$ cat config.mk
export PLATFORM = ihp-sg13g2
export DESIGN_NAME = seg7_scan_drv_flat
export DESIGN_NICKNAME = d
export VERILOG_FILES = /design/src/rtl/seg7_scan_drv_if.sv /design/src/rtl/seg7_scan_drv.sv /design/src/flat_wrapper.sv
export SDC_FILE = /design/constraint.sdc
export NUM_CORES = 1
export LEC_CHECK = 0
export BUFFER_PORTS_ARGS = -buffer_cell sg13g2_buf_2
export CAP_MARGIN = 20
export CORE_MARGIN = 20
export CORE_UTILIZATION = 50
export CTS_BUF_LIST = sg13g2_buf_8
export DETAILED_ROUTE_END_ITERATION = 12
export GPL_ROUTABILITY_DRIVEN = 1
export MAX_ROUTING_LAYER = Metal4
export PLACE_DENSITY = 0.72
export SLEW_MARGIN = 20
export SYNTH_ARGS = -nofsm -noshare
export SYNTH_HDL_FRONTEND = slang
export SYNTH_SLANG_ARGS = --single-unit
$ cat constraint.sdc
create_clock -name clk -period 1.55 [get_ports clk]
set_input_delay 0.155 -clock clk [delete_from_list [all_inputs] [get_ports clk]]
set_output_delay 0.155 -clock clk [all_outputs]
set_load 0.03 [all_outputs]
$ cat src/rtl/seg7_scan_drv_if.sv
// Display-side bundle for seg7_scan_drv: digit values in, segment/digit drive and frame pulse out.
interface seg7_scan_drv_if;
  logic [3:0] seg7val_in [1:0];
  logic [6:0] seg_out;
  logic [1:0] dig_sel;
  logic       frame_strobe;

  // Counter side: supplies digits, observes the display drive.
  modport master (
    output seg7val_in,
    input  seg_out,
    input  dig_sel,
    input  frame_strobe
  );

  // Display driver side.
  modport slave (
    input  seg7val_in,
    output seg_out,
    output dig_sel,
    output frame_strobe
  );
endinterface

$ cat src/rtl/seg7_scan_drv.sv
// Two-digit multiplexed 7-segment scan driver.
// Samples both digits once per frame, decodes, and scans ones/tens with a blank slot before each.
module seg7_scan_drv #(
  parameter int unsigned SCAN_DIV    = 1000,
  parameter int unsigned BLANK_CYC   = 16,
  parameter bit          SEG_ACT_LOW = 1'b0,
  parameter bit          DIG_ACT_LOW = 1'b0,
  parameter bit          LZ_BLANK    = 1'b0
) (
  input logic            clk,
  input logic            n_rst,
  seg7_scan_drv_if.slave bus
);

  localparam int unsigned MAX_CYC = (SCAN_DIV > BLANK_CYC) ? SCAN_DIV : BLANK_CYC;
  localparam int unsigned CW      = (MAX_CYC > 1) ? $clog2(MAX_CYC) : 1;

  localparam logic [CW-1:0] SHOW_LAST  = CW'(SCAN_DIV - 1);
  localparam logic [CW-1:0] BLANK_LAST = CW'(BLANK_CYC - 1);

  localparam logic [1:0] ST_BLANK0 = 2'd0;
  localparam logic [1:0] ST_SHOW0  = 2'd1;
  localparam logic [1:0] ST_BLANK1 = 2'd2;
  localparam logic [1:0] ST_SHOW1  = 2'd3;

  logic [1:0]    state, nxt_state;
  logic [CW-1:0] cnt, nxt_cnt;
  logic          cnt_last;
  logic [3:0]    smp0, smp1;
  logic          strobe_nxt;
  logic [1:0]    dig_log;
  logic [6:0]    seg_log;

  // BCD to {g,f,e,d,c,b,a}; non-BCD codes show a dash.
  function automatic logic [6:0] dec(input logic [3:0] v);
    case (v)
      4'd0:    dec = 7'h3F;
      4'd1:    dec = 7'h06;
      4'd2:    dec = 7'h5B;
      4'd3:    dec = 7'h4F;
      4'd4:    dec = 7'h66;
      4'd5:    dec = 7'h6D;
      4'd6:    dec = 7'h7D;
      4'd7:    dec = 7'h07;
      4'd8:    dec = 7'h7F;
      4'd9:    dec = 7'h6F;
      default: dec = 7'h40;
    endcase
  endfunction

  // Next state/counter; outputs are decoded from the next state so they move with it.
  always_comb begin
    nxt_state = state;
    cnt_last  = (state == ST_SHOW0 || state == ST_SHOW1) ? (cnt == SHOW_LAST)
                                                         : (cnt == BLANK_LAST);
    nxt_cnt   = cnt_last ? '0 : cnt + 1'b1;
    if (cnt_last) begin
      case (state)
        ST_BLANK0: nxt_state = ST_SHOW0;
        ST_SHOW0:  nxt_state = ST_BLANK1;
        ST_BLANK1: nxt_state = ST_SHOW1;
        default:   nxt_state = ST_BLANK0;
      endcase
    end
    strobe_nxt = (nxt_state == ST_SHOW1) && (nxt_cnt == SHOW_LAST);
    dig_log    = '0;
    seg_log    = '0;
    case (nxt_state)
      ST_SHOW0: begin
        dig_log = 2'b01;
        seg_log = dec(smp0);
      end
      ST_SHOW1: begin
        if (!(LZ_BLANK && smp1 == 4'd0)) begin
          dig_log = 2'b10;
          seg_log = dec(smp1);
        end
      end
      default: ;
    endcase
  end

  // Scan state and slot counter.
  always_ff @(posedge clk or negedge n_rst) begin
    if (!n_rst) begin
      state <= ST_BLANK0;
      cnt   <= '0;
    end else begin
      state <= nxt_state;
      cnt   <= nxt_cnt;
    end
  end

  // Digit samples load only on the edge closing the strobe cycle, so a frame never tears.
  always_ff @(posedge clk or negedge n_rst) begin
    if (!n_rst) begin
      smp0 <= '0;
      smp1 <= '0;
    end else if (bus.frame_strobe) begin
      smp0 <= bus.seg7val_in[0];
      smp1 <= bus.seg7val_in[1];
    end
  end

  // Registered display drive with physical polarity applied last.
  always_ff @(posedge clk or negedge n_rst) begin
    if (!n_rst) begin
      bus.seg_out      <= {7{SEG_ACT_LOW}};
      bus.dig_sel      <= {2{DIG_ACT_LOW}};
      bus.frame_strobe <= 1'b0;
    end else begin
      bus.seg_out      <= seg_log ^ {7{SEG_ACT_LOW}};
      bus.dig_sel      <= dig_log ^ {2{DIG_ACT_LOW}};
      bus.frame_strobe <= strobe_nxt;
    end
  end

endmodule

$ cat src/flat_wrapper.sv
// flat-port wrapper written by rule: the top's interface ports become plain ports
module seg7_scan_drv_flat 
#(
  parameter int unsigned SCAN_DIV    = 1000,
  parameter int unsigned BLANK_CYC   = 16,
  parameter bit          SEG_ACT_LOW = 1'b0,
  parameter bit          DIG_ACT_LOW = 1'b0,
  parameter bit          LZ_BLANK    = 1'b0
)
  (clk, n_rst, bus_seg7val_in, bus_seg_out, bus_dig_sel, bus_frame_strobe);
  seg7_scan_drv_if bus_i ();
  input logic clk;
  input logic n_rst;
  input wire logic [$bits(bus_i.seg7val_in)-1:0] bus_seg7val_in;
  output wire logic [$bits(bus_i.seg_out)-1:0] bus_seg_out;
  output wire logic [$bits(bus_i.dig_sel)-1:0] bus_dig_sel;
  output wire logic [$bits(bus_i.frame_strobe)-1:0] bus_frame_strobe;
  assign bus_i.seg7val_in = {>>{bus_seg7val_in}};
  assign bus_seg_out = bus_i.seg_out;
  assign bus_dig_sel = bus_i.dig_sel;
  assign bus_frame_strobe = bus_i.frame_strobe;
  seg7_scan_drv #(.SCAN_DIV(SCAN_DIV), .BLANK_CYC(BLANK_CYC), .SEG_ACT_LOW(SEG_ACT_LOW), .DIG_ACT_LOW(DIG_ACT_LOW), .LZ_BLANK(LZ_BLANK)) u_core (.clk(clk), .n_rst(n_rst), .bus(bus_i));
endmodule
# ---- Word level (Yosys, flattened, before mapping)
# Memories as Yosys holds them, arrays and structs flattened.
# Cells that the tools add are included.
dict set report op_classes {
  div 0
  n_reduce_logical 3
  n_mux 6
  bitwise_logic 0
  mul 0
  n_addsub 1
  n_eq_ne 8
  magnitude_cmp 0
  shifts 0
}
# operator n
set ops {}
lappend ops {{10-bit == test (second input constant)} 2}
lappend ops {{7-bit one-hot mux with 2 select lines} 1}
lappend ops {{10-bit by 1-bit adder with 10-bit output (second input constant)} 1}
lappend ops {{10-bit by 4-bit == test with 1-bit output (second input constant)} 1}
lappend ops {{10-bit 2-to-1 mux} 1}
lappend ops {{2-bit == test (second input constant)} 3}
lappend ops {{2-bit one-hot mux with 3 select lines} 1}
lappend ops {{2-bit by 1-bit == test with 1-bit output (second input constant)} 2}
lappend ops {{2-bit one-hot mux with 2 select lines} 1}
lappend ops {{2-bit zero test} 1}
lappend ops {{2-bit 2-to-1 mux} 1}
lappend ops {{1-bit logical AND} 1}
lappend ops {{1-bit logical OR} 1}
lappend ops {{1-bit 2-to-1 mux} 1}
dict set report totals {
  in_bits 10
  reg_bits 30
  latchBits 0
  ram_bits 0
  elab_cells 27
  memories 2
  mem_bits_ro 224
}
# name words word_bits read_ports rd_clocked_by_memory_dff wr line_no
set memory_table {}
lappend memory_table {{(name not given)} 16 7 1 0 0 seg7_scan_drv.sv:36} ;# case (v)
lappend memory_table {{(name not given)} 16 7 1 0 0 seg7_scan_drv.sv:36}

# ---- Logic depth before layout (Yosys ltp)
# Gate-level depths: netlist of run 1.
dict set report depth {
  ltp_word 6
  mapped_depth 6
  ltp_nobuf 5
}

# ---- Worst setup path after synthesis of run 1
# Ideal clock, no wire load.
dict set report synth_timing {
  path_kind {flip-flop to flip-flop}
  from {reg u_core.state[0]}
  to {reg u_core.bus.seg_out[2] (netlist name)}
  t_arrival_ns 0.961
  slack_ns 0.450
  period_less_slack_ns 1.100
  required_time_ns 1.411
  n_path_buf 0
  stages_incl_launch_ff 6
  cell_sequence {dfrbpq_1 > nand2_2 > or4_1 > a21oi_2 > xnor2_1 > a221oi_1}
}
dict set report synth_between {
  elab_chain_cells 6
  elab_cells_between_ends 11
  classes_between {eq/ne: 5; mux: 4; reduce/logical: 2}
}
# element line_no
set synth_lines {}
lappend synth_lines {{from (decl)} seg7_scan_drv.sv:26} ;# logic [1:0] state, nxt_state;
lappend synth_lines {{from (signal assigned)} seg7_scan_drv.sv:89} ;# state <= nxt_state;
lappend synth_lines {{2-bit by 1-bit == test with 1-bit output / 2-bit == test (equally long branches)} {seg7_scan_drv.sv:54, seg7_scan_drv.sv:58}}
lappend synth_lines {{1-bit logical OR} seg7_scan_drv.sv:54} ;# cnt_last = (state == ST_SHOW0 || state == ST_SHOW1) ? (cnt == SHOW_LAST)
lappend synth_lines {{1-bit 2-to-1 mux} seg7_scan_drv.sv:54}
lappend synth_lines {{2-bit 2-to-1 mux *} seg7_scan_drv.sv:57} ;# if (cnt_last) begin
lappend synth_lines {{2-bit == test / 2-bit by 1-bit == test with 1-bit output (equally long branches)} seg7_scan_drv.sv:68} ;# case (nxt_state)
lappend synth_lines {{7-bit one-hot mux with 2 select lines *} seg7_scan_drv.sv:68}
lappend synth_lines {{via u_core.seg_log[2]} seg7_scan_drv.sv:32} ;# logic [6:0] seg_log;
# Mark *: on every way through the listed nets, which the timed path passes. The rest lies on a longest branch.
# A chain may end at the register's enable or synchronous reset.

# ---- Worst setup path after layout of run 1
dict set report layout_timing {
  from {reg u_core.cnt[5]}
  to {reg u_core.bus.seg_out[6] (netlist name)}
}
dict set report layout_between {
  elab_chain_cells 5
  elab_cells_between_ends 7
  classes_between {eq/ne: 4; mux: 3}
}
# element line_no
set layout_lines {}
lappend layout_lines {{from (decl)} seg7_scan_drv.sv:27} ;# logic [CW-1:0] cnt, nxt_cnt;
lappend layout_lines {{from (signal assigned)} seg7_scan_drv.sv:90} ;# cnt <= nxt_cnt;
lappend layout_lines {{10-bit by 4-bit == test with 1-bit output / 10-bit == test (equally long branches)} {seg7_scan_drv.sv:55, seg7_scan_drv.sv:54}}
lappend layout_lines {{1-bit 2-to-1 mux *} seg7_scan_drv.sv:54}
lappend layout_lines {{2-bit 2-to-1 mux *} seg7_scan_drv.sv:57}
lappend layout_lines {{2-bit == test / 2-bit by 1-bit == test with 1-bit output (equally long branches)} seg7_scan_drv.sv:68}
lappend layout_lines {{7-bit one-hot mux with 2 select lines *} seg7_scan_drv.sv:68}
lappend layout_lines {{via u_core.seg_log[6]} seg7_scan_drv.sv:32}
# Marks and branches as above.

==> out/qor.json, run 1 <==
{
  "wl_metal3": {"value": 1973, "unit": "microns"},
  "holdCritPathClass": {"value": "in -> reg"},
  "maxCapViolations": {"value": 0},
  "iteration_0_drc_markers": {"value": 48},
  "power.leakage": {"value": 132.1, "unit": "nW"},
  "firstDrtPassIters": {"value": 4},
  "synth.most_common_cell": {"value": "dfrbpq_1"},
  "fin_setup_tns": {"value": 0, "unit": "ns"},
  "avgViaCountPerCell": {"value": 6.197},
  "cp.required": {"value": 1.58, "unit": "ns"},
  "path_clk_slew": {"value": 0.02, "unit": "ns"},
  "antenna_left": {"value": 0},
  "synth_area": {"value": 2645, "unit": "sq um"},
  "maximum_number_of_buffers_from_clock_root_to_sink": {"value": 2},
  "synth_comb_area_leader": {"value": "simple AND/OR/NAND/NOR gates"},
  "power.density": {"value": 543.1, "unit": "nW/um^2"},
  "synth-xor-area-share": {"value": 6.585, "unit": "%"},
  "chipWidth": {"value": 112.7, "unit": "microns"},
  "rows": {"value": 18},
  "fin_worst_skew": {"value": 0.001748, "unit": "ns"},
  "post_synth.cell_area_avg": {"value": 17.40, "unit": "sq um"},
  "timing.slew.headroom": {"value": 91.67, "unit": "%"},
  "tritoncts": {"value": "built"},
  "cts_setup_buffers": {"value": 0},
  "multi_input_area": {"value": 1083, "unit": "sq um"},
  "floorplan.die_area": {"value": 12710, "unit": "sq um"},
  "tap_cells": {"value": 0},
  "proportion_of_synthesized_area_in_mux_cells": {"value": 2.744, "unit": "%"},
  "clk-insertion-delay-late": {"value": 0.17, "unit": "ns"},
  "path_class": {"value": "reg -> reg"},
  "port-buffer-count": {"value": 19},
  "synth.lib_cells_used.distinct": {"value": 26},
  "max_slew.worst_pin.slew": {"value": 0.2088, "unit": "ns"},
  "post-place-cells": {"value": 177},
  "drc_errors": {"value": 0},
  "instances_no_fill": {"value": 188},
  "cts.repair.resized": {"value": 0},
  "global_route.overflow_total": {"value": 0},
  "initial_core_util": {"value": 53.64, "unit": "%"},
  "dominant_cells_by_area_after_synthesis": {"value": "dfrbpq_1, nand2_1, nor2_1, o21ai_1, a21oi_1"},
  "antenna_violations_before_repair": {"value": 0},
  "clock_tree.root_cell": {"value": "buf_8"},
  "ports": {"value": 20},
  "insertedDiodeCount": {"value": 0},
  "detail_route.wirelength": {"value": 4143, "unit": "microns"},
  "place.gp.congestion": {"value": 0.6197},
  "synth_compound_area_share": {"value": 12.27, "unit": "%"},
  "min_from": {"value": "bus_seg7val_in[0]"},
  "grt_max_degree": {"value": 9},
  "postSynthRegisterBits": {"value": 30},
  "fin_crit_sh": {"value": 72.46, "unit": "%"},
  "postSynth.topFlopCell": {"value": "dfrbpq_1"},
  "grt_first_pass_wirelength": {"value": 6789, "unit": "microns"},
  "post_route_cells_drive_above_1_share": {"value": 16.49, "unit": "%"},
  "crit_fanout": {"value": 8},
  "cts.sinks": {"value": 30},
  "startpoint_type_of_the_worst_setup_path": {"value": "flip-flop"},
  "die_h": {"value": 112.7, "unit": "microns"},
  "hold_slack": {"value": 0.1582, "unit": "ns"},
  "post_synth_most_frequent_cells": {"value": "dfrbpq_1, nand2_1, nor2_1"},
  "final-setup-viol-count": {"value": 0},
  "routed_metal4_length": {"value": 89, "unit": "microns"},
  "grt_setup_unrepaired": {"value": "no"},
  "final_max_slew_viol_count": {"value": 0},
  "cts_max_level": {"value": 3},
  "finalPower": {"value": 0.001675, "unit": "W"},
  "max_fanout_violation_count": {"value": 0},
  "status": {"value": "finished clean"},
  "crit_path_end_kind": {"value": "flip-flop"},
  "top_metal_layer_carrying_routed_signals": {"value": "Metal4"},
  "routed_length_per_instance": {"value": 22.04, "unit": "microns"},
  "cts-buffers-inserted": {"value": 9},
  "synthesis.instances": {"value": 152},
  "layout.filler_cells": {"value": 255},
  "synth_top_area_share": {"value": 55.56, "unit": "%"},
  "gr-usage-all-layers": {"value": 7.026, "unit": "%"},
  "num-nets-final": {"value": 198},
  "standard_cell_core_area": {"value": 4932, "unit": "sq um"},
  "hpwlAfterDp": {"value": 3049, "unit": "microns"},
  "area_growth_from_synthesis_to_final_layout": {"value": 16.60, "unit": "%"},
  "critical_path_arrival": {"value": 1.15, "unit": "ns"},
  "post_synthesis_net_count": {"value": 162},
  "cell_taking_the_most_area_after_synthesis": {"value": "dfrbpq_1"},
  "sequential_cell_area": {"value": 1470, "unit": "sq um"},
  "synth-simple-area-share": {"value": 19.34, "unit": "%"},
  "vdd_drop_max": {"value": 1949, "unit": "uV"},
  "r2r_startpoint": {"value": "u_core.cnt[5]$_DFF_PN0_"},
  "clock.fmax": {"value": 890.4, "unit": "MHz"},
  "holdBufCountCts": {"value": 0},
  "number_of_global_route_vias_before_repair": {"value": 1128},
  "synth.yosys.seq_area_share": {"value": 55.56, "unit": "%"},
  "post-route-min-period": {"value": 1.123, "unit": "ns"},
  "yosys_warnings": {"value": 1},
  "crit_start": {"value": "u_core.cnt[5]$_DFF_PN0_"},
  "detail_route.wirelength.metal2": {"value": 2081, "unit": "microns"},
  "route.vias.total": {"value": 1165},
  "timing.final.hold_violations": {"value": 0}
}
critical path, stage by stage, from the launching register on:
cell	delay, ns
dfrbpq_1	0.25
nand2_1	0.08
or4_1	0.20
a21oi_2	0.08
xnor2_1	0.13
buf_1	0.18
a221oi_1	0.07
cell usage in the layout, fill, tap and decap left out, types with 6 or more instances in the layout:
cell type / synthesis / layout
inv_1: 9 / 11
dfrbpq_1: 30 / 30
buf_1: 6 / 12
buf_8: 0 / 9
buf_2: 0 / 19
a21oi_1: 10 / 10
nand3_1: 7 / 7
nor2_1: 17 / 17
xnor2_1: 6 / 6
xor2_1: 6 / 6
o21ai_1: 13 / 13
nand2_1: 18 / 18
registers in the layout (all words and copies together), names as in the netlist:
register,cells
u_core.smp1,4
u_core.bus.seg_out,7
u_core.bus.frame_strobe,1
u_core.cnt,10
u_core.state,2
u_core.bus.dig_sel,2
u_core.smp0,4
path summary, 6_finish.rpt:
kind | cells after the start | endpoint | slack, ns
setup / recovery | 6 | u_core.bus.seg_out[6]$_DFF_PN0_ | 0.43
hold / removal | 3 | u_core.smp0[0]$_DFFE_PN0P_ | 0.16
setup reg to reg | 6 | u_core.bus.seg_out[6]$_DFF_PN0_ | 0.43
hold reg to reg | 1 | u_core.cnt[1]$_DFF_PN0_ | 0.31
max in group asynchronous | 3 | u_core.bus.seg_out[4]$_DFF_PN0_ | 0.92
min in group asynchronous | 1 | u_core.bus.frame_strobe$_DFF_PN0_ | 0.21
per-layer routing:
metal | vias up | track usage (%)
Metal4 | 0 | 0
Metal2 | 527 | 12.80
Metal3 | 22 | 7.960
Metal5 | - | -
Metal1 | 616 | -
stage by stage:
stage          instance area (sq um)  worst slack (ns)  utilization (%)
2_1_floorplan                   2645            0.4504                -
3_3_place_gp                    2861            0.4676            58.02
3_5_place_dp                    2861            0.4384            58.02
4_1_cts                         3084            0.4327            62.55
5_1_grt                         3084            0.3703            62.55
6_report                        3084            0.4269            62.55
power breakdown:
group | total [W] | internal [W] | switching, W
clock | 0.000645 | 0.000428 | 0.000216
sequential | 0.00101 | 0.00101 | 0
combinational | 0.0000183 | 0.00000720 | 0.0000111
area by class of cell:
class | instances | area share [%]
multi-input cells | 107 | 35.12
clock inverters | 2 | 0.3529
repair buffers | 31 | 8.412
inverters | 9 | 1.588
clock buffers | 9 | 6.882
flip-flops and latches | 30 | 47.65
cells by family (layout without fill, tap and decap cells):
logic type             count (synthesis)  in the layout
AO/OA/AOI/OAI                         32             32
flip-flops                            30             30
multiplexers                           4              4
buffers and inverters                 15             51
XOR/XNOR                              12             12
AND/OR/NAND/NOR                       59             59
No activity file was read; power rests on OpenSTA's default activity.
==> run 2, diff against run 1 <==
Settings changed: ABC_AREA set to 1, PLACE_DENSITY 0.72 to 0.75.
Clock period 1.55 ns to 0.9 ns, I/O delays scaled along.
==> out/qor.json, run 2 <==
{
  "layout_common_cells": {"value": "buf_1, inv_1, buf_2, nand2_1, dfrbpq_1"},
  "routed_length_per_instance": {"value": 19.65, "unit": "microns"},
  "floorplan.die_area": {"value": 13110, "unit": "sq um"},
  "standard_cell_core_area": {"value": 5309, "unit": "sq um"},
  "cp.required": {"value": 0.93, "unit": "ns"},
  "synth.yosys.seq_area_share": {"value": 52.94, "unit": "%"},
  "cts.sinks": {"value": 30},
  "clock.fmax": {"value": 876.5, "unit": "MHz"},
  "fin_worst_skew": {"value": 0.004006, "unit": "ns"},
  "max_fanout_violation_count": {"value": 0},
  "detail_route.wirelength": {"value": 5267, "unit": "microns"},
  "postSynth.topFlopCell": {"value": "dfrbpq_1"},
  "wl_metal3": {"value": 2228, "unit": "microns"},
  "fin_setup_tns": {"value": -2.677, "unit": "ns"},
  "startpoint_type_of_the_worst_setup_path": {"value": "flip-flop"},
  "tap_cells": {"value": 0},
  "synth_top_area_share": {"value": 52.94, "unit": "%"},
  "crit_fanout": {"value": 4},
  "power.leakage": {"value": 125.6, "unit": "nW"},
  "reg.largest.list": {"value": "u_core.cnt: 10 flops, u_core.bus.seg_out: 7 flops"},
  "register_with_the_most_flip_flops": {"value": "u_core.cnt"},
  "status": {"value": "finished with violations"},
  "final_max_slew_viol_count": {"value": 0},
  "antenna_violations_before_repair": {"value": 0},
  "final-setup-viol-count": {"value": 18},
  "maxCapViolations": {"value": 0},
  "global_route.overflow_total": {"value": 0},
  "cell_taking_the_most_area_after_synthesis": {"value": "dfrbpq_1"},
  "rows": {"value": 19},
  "route.vias.total": {"value": 1504},
  "firstDrtPassIters": {"value": 4},
  "crit_path_end_kind": {"value": "flip-flop"},
  "cts_max_level": {"value": 3},
  "antenna_left": {"value": 0},
  "hpwlAfterDp": {"value": 3680, "unit": "microns"},
  "path_clk_slew": {"value": 0.03, "unit": "ns"},
  "maximum_number_of_buffers_from_clock_root_to_sink": {"value": 2},
  "drc_errors": {"value": 0},
  "yosys_warnings": {"value": 1},
  "initial_core_util": {"value": 52.29, "unit": "%"},
  "ports": {"value": 20},
  "gr-usage-all-layers": {"value": 8.420, "unit": "%"},
  "clock_tree.root_cell": {"value": "buf_8"},
  "synth.most_common_cell": {"value": "nand2_1"},
  "holdCritPathClass": {"value": "in -> reg"},
  "port-buffer-count": {"value": 19},
  "post_synth.cell_area_avg": {"value": 15.09, "unit": "sq um"},
  "post_synthesis_net_count": {"value": 194},
  "cts-buffers-inserted": {"value": 9},
  "grt_first_pass_wirelength": {"value": 8503, "unit": "microns"},
  "synth_area": {"value": 2776, "unit": "sq um"},
  "grt_setup_unrepaired": {"value": "yes"},
  "fin_crit_sh": {"value": 126.8, "unit": "%"},
  "power.density": {"value": 791.1, "unit": "nW/um^2"},
  "finalWorstSetupSlack": {"value": -0.2409, "unit": "ns"},
  "min_from": {"value": "bus_seg7val_in[5]"},
  "critical_path_arrival": {"value": 1.18, "unit": "ns"},
  "iteration_0_drc_markers": {"value": 57},
  "insertedDiodeCount": {"value": 0},
  "num-nets-final": {"value": 274},
  "clk-insertion-delay-late": {"value": 0.17, "unit": "ns"},
  "crit_start": {"value": "u_core.cnt[0]$_DFF_PN0_"},
  "timing.final.hold_violations": {"value": 0},
  "max_slew.worst_pin.slew": {"value": 0.1988, "unit": "ns"},
  "layout_commonest_cell": {"value": "buf_1"},
  "vdd_drop_max": {"value": 7903, "unit": "uV"},
  "synth.lib_cells_used.distinct": {"value": 22},
  "r2r_startpoint": {"value": "u_core.cnt[0]$_DFF_PN0_"},
  "timing.slew.headroom": {"value": 92.07, "unit": "%"},
  "routed_metal4_length": {"value": 243, "unit": "microns"},
  "largest_reg_flops": {"value": 10},
  "chipWidth": {"value": 114.5, "unit": "microns"},
  "area_growth_from_synthesis_to_final_layout": {"value": 32.75, "unit": "%"},
  "die_h": {"value": 114.5, "unit": "microns"},
  "tritoncts": {"value": "built"},
  "place.gp.congestion": {"value": 0.6070},
  "avgViaCountPerCell": {"value": 5.612},
  "dominant_cells_by_area_after_synthesis": {"value": "dfrbpq_1, nand2_1, o21ai_1, nor2_1, inv_1"},
  "post_synth_most_frequent_cells": {"value": "nand2_1, dfrbpq_1, inv_1"},
  "path_class": {"value": "reg -> reg"},
  "post-route-min-period": {"value": 1.141, "unit": "ns"},
  "failed_checks": {"value": "negative setup slack"},
  "hold_slack": {"value": 0.08752, "unit": "ns"},
  "postSynthRegisterBits": {"value": 30},
  "detail_route.wirelength.metal2": {"value": 2795, "unit": "microns"},
  "synthesis.instances": {"value": 184},
  "grt_max_degree": {"value": 9},
  "post_route_cells_drive_above_1_share": {"value": 32.46, "unit": "%"},
  "number_of_global_route_vias_before_repair": {"value": 1445}
}
## run 2: cell types whose count changed in the layout (fill, tap and decap cells not counted), moves of 11 or more
cell and delta:
buf_1 +30, inv_1 +16, nor2_2 +11, nand2_2 +19
## run 2: worst paths after layout
| check | to | slack [ns] | depth (start not counted) |
|---|---|---|---|
| setup / recovery | u_core.bus.frame_strobe$_DFF_PN0_ | -0.24 | 7 |
| hold / removal | u_core.smp1[1]$_DFFE_PN0P_ | 0.09 | 3 |
| setup reg to reg | u_core.bus.frame_strobe$_DFF_PN0_ | -0.24 | 7 |
| hold reg to reg | u_core.smp0[3]$_DFFE_PN0P_ | 0.35 | 2 |
| max in group asynchronous | u_core.smp1[3]$_DFFE_PN0P_ | 0.47 | 2 |
| min in group asynchronous | u_core.bus.seg_out[4]$_DFF_PN0_ | 0.17 | 1 |
## run 2: where the power goes
| group | total [W] | internal, W | switching, W |
|---|---|---|---|
| clock network | 0.00116 | 0.000752 | 0.000403 |
| logic | 0.0000326 | 0.0000129 | 0.0000197 |
| registers | 0.00173 | 0.00173 | 0 |
## run 2: repair_timing
| item | CTS | global route |
|---|---|---|
| endpoints found under the setup margin | 17 | 19 |
| pin swaps | 11 | 16 |
| setup buffers | 11 | 5 |
| gates resized for setup | 22 | 15 |
| hold buffers | 0 | 0 |
## run 2: cell type report
cell class	count	area [sq um]
fill	256	1624
clock buffer	9	212.3
clock inverter	6	32.66
inverter	25	150.6
sequential	30	1484
multi-input combinational	128	1241
timing repair buffer	70	564.3
## run 2: cell families (layout without fill, tap and decap cells)
logic type,after synthesis,in the layout,share of synthesized area [%]
and+or+nand+nor,98,98,30.92
DFF,30,30,52.94
AOI/OAI and AO/OA,26,26,8.497
buffers and inverters,26,110,5.556
xor gates and xnor gates,4,4,2.092
## run 2: metrics by stage
stage                     cell area [sq um]  setup slack [ns]  util [%]  total power (W)  cells
after floorplan                        2783           -0.1263         -         0.001740    184
after global placement                 3222           -0.1150     60.70         0.001771    239
after detailed placement               3222           -0.1901     60.70         0.001772    239
after CTS                              3600           -0.1879     67.81         0.002941    263
after global routing                   3685           -0.3152     69.41         0.003000    268
final                                  3685           -0.2409     69.41         0.002915    268
## run 2: layer usage
metal | GRT usage [%] | part of all wire (%)
Metal2 | 16.41 | 53
Metal3 | 8.744 | 42
Metal4 | 0 | 4.6
Metal5 | - | 0
## run 2: worst max-delay path: stages (launching register included)
cell and delay, ns:
dfrbpq_2 0.19, nand2_2 0.08, nor3_2 0.14, buf_2 0.13, xor2_1 0.09, o21ai_1 0.14
nand3_1 0.14, nor3_2 0.11
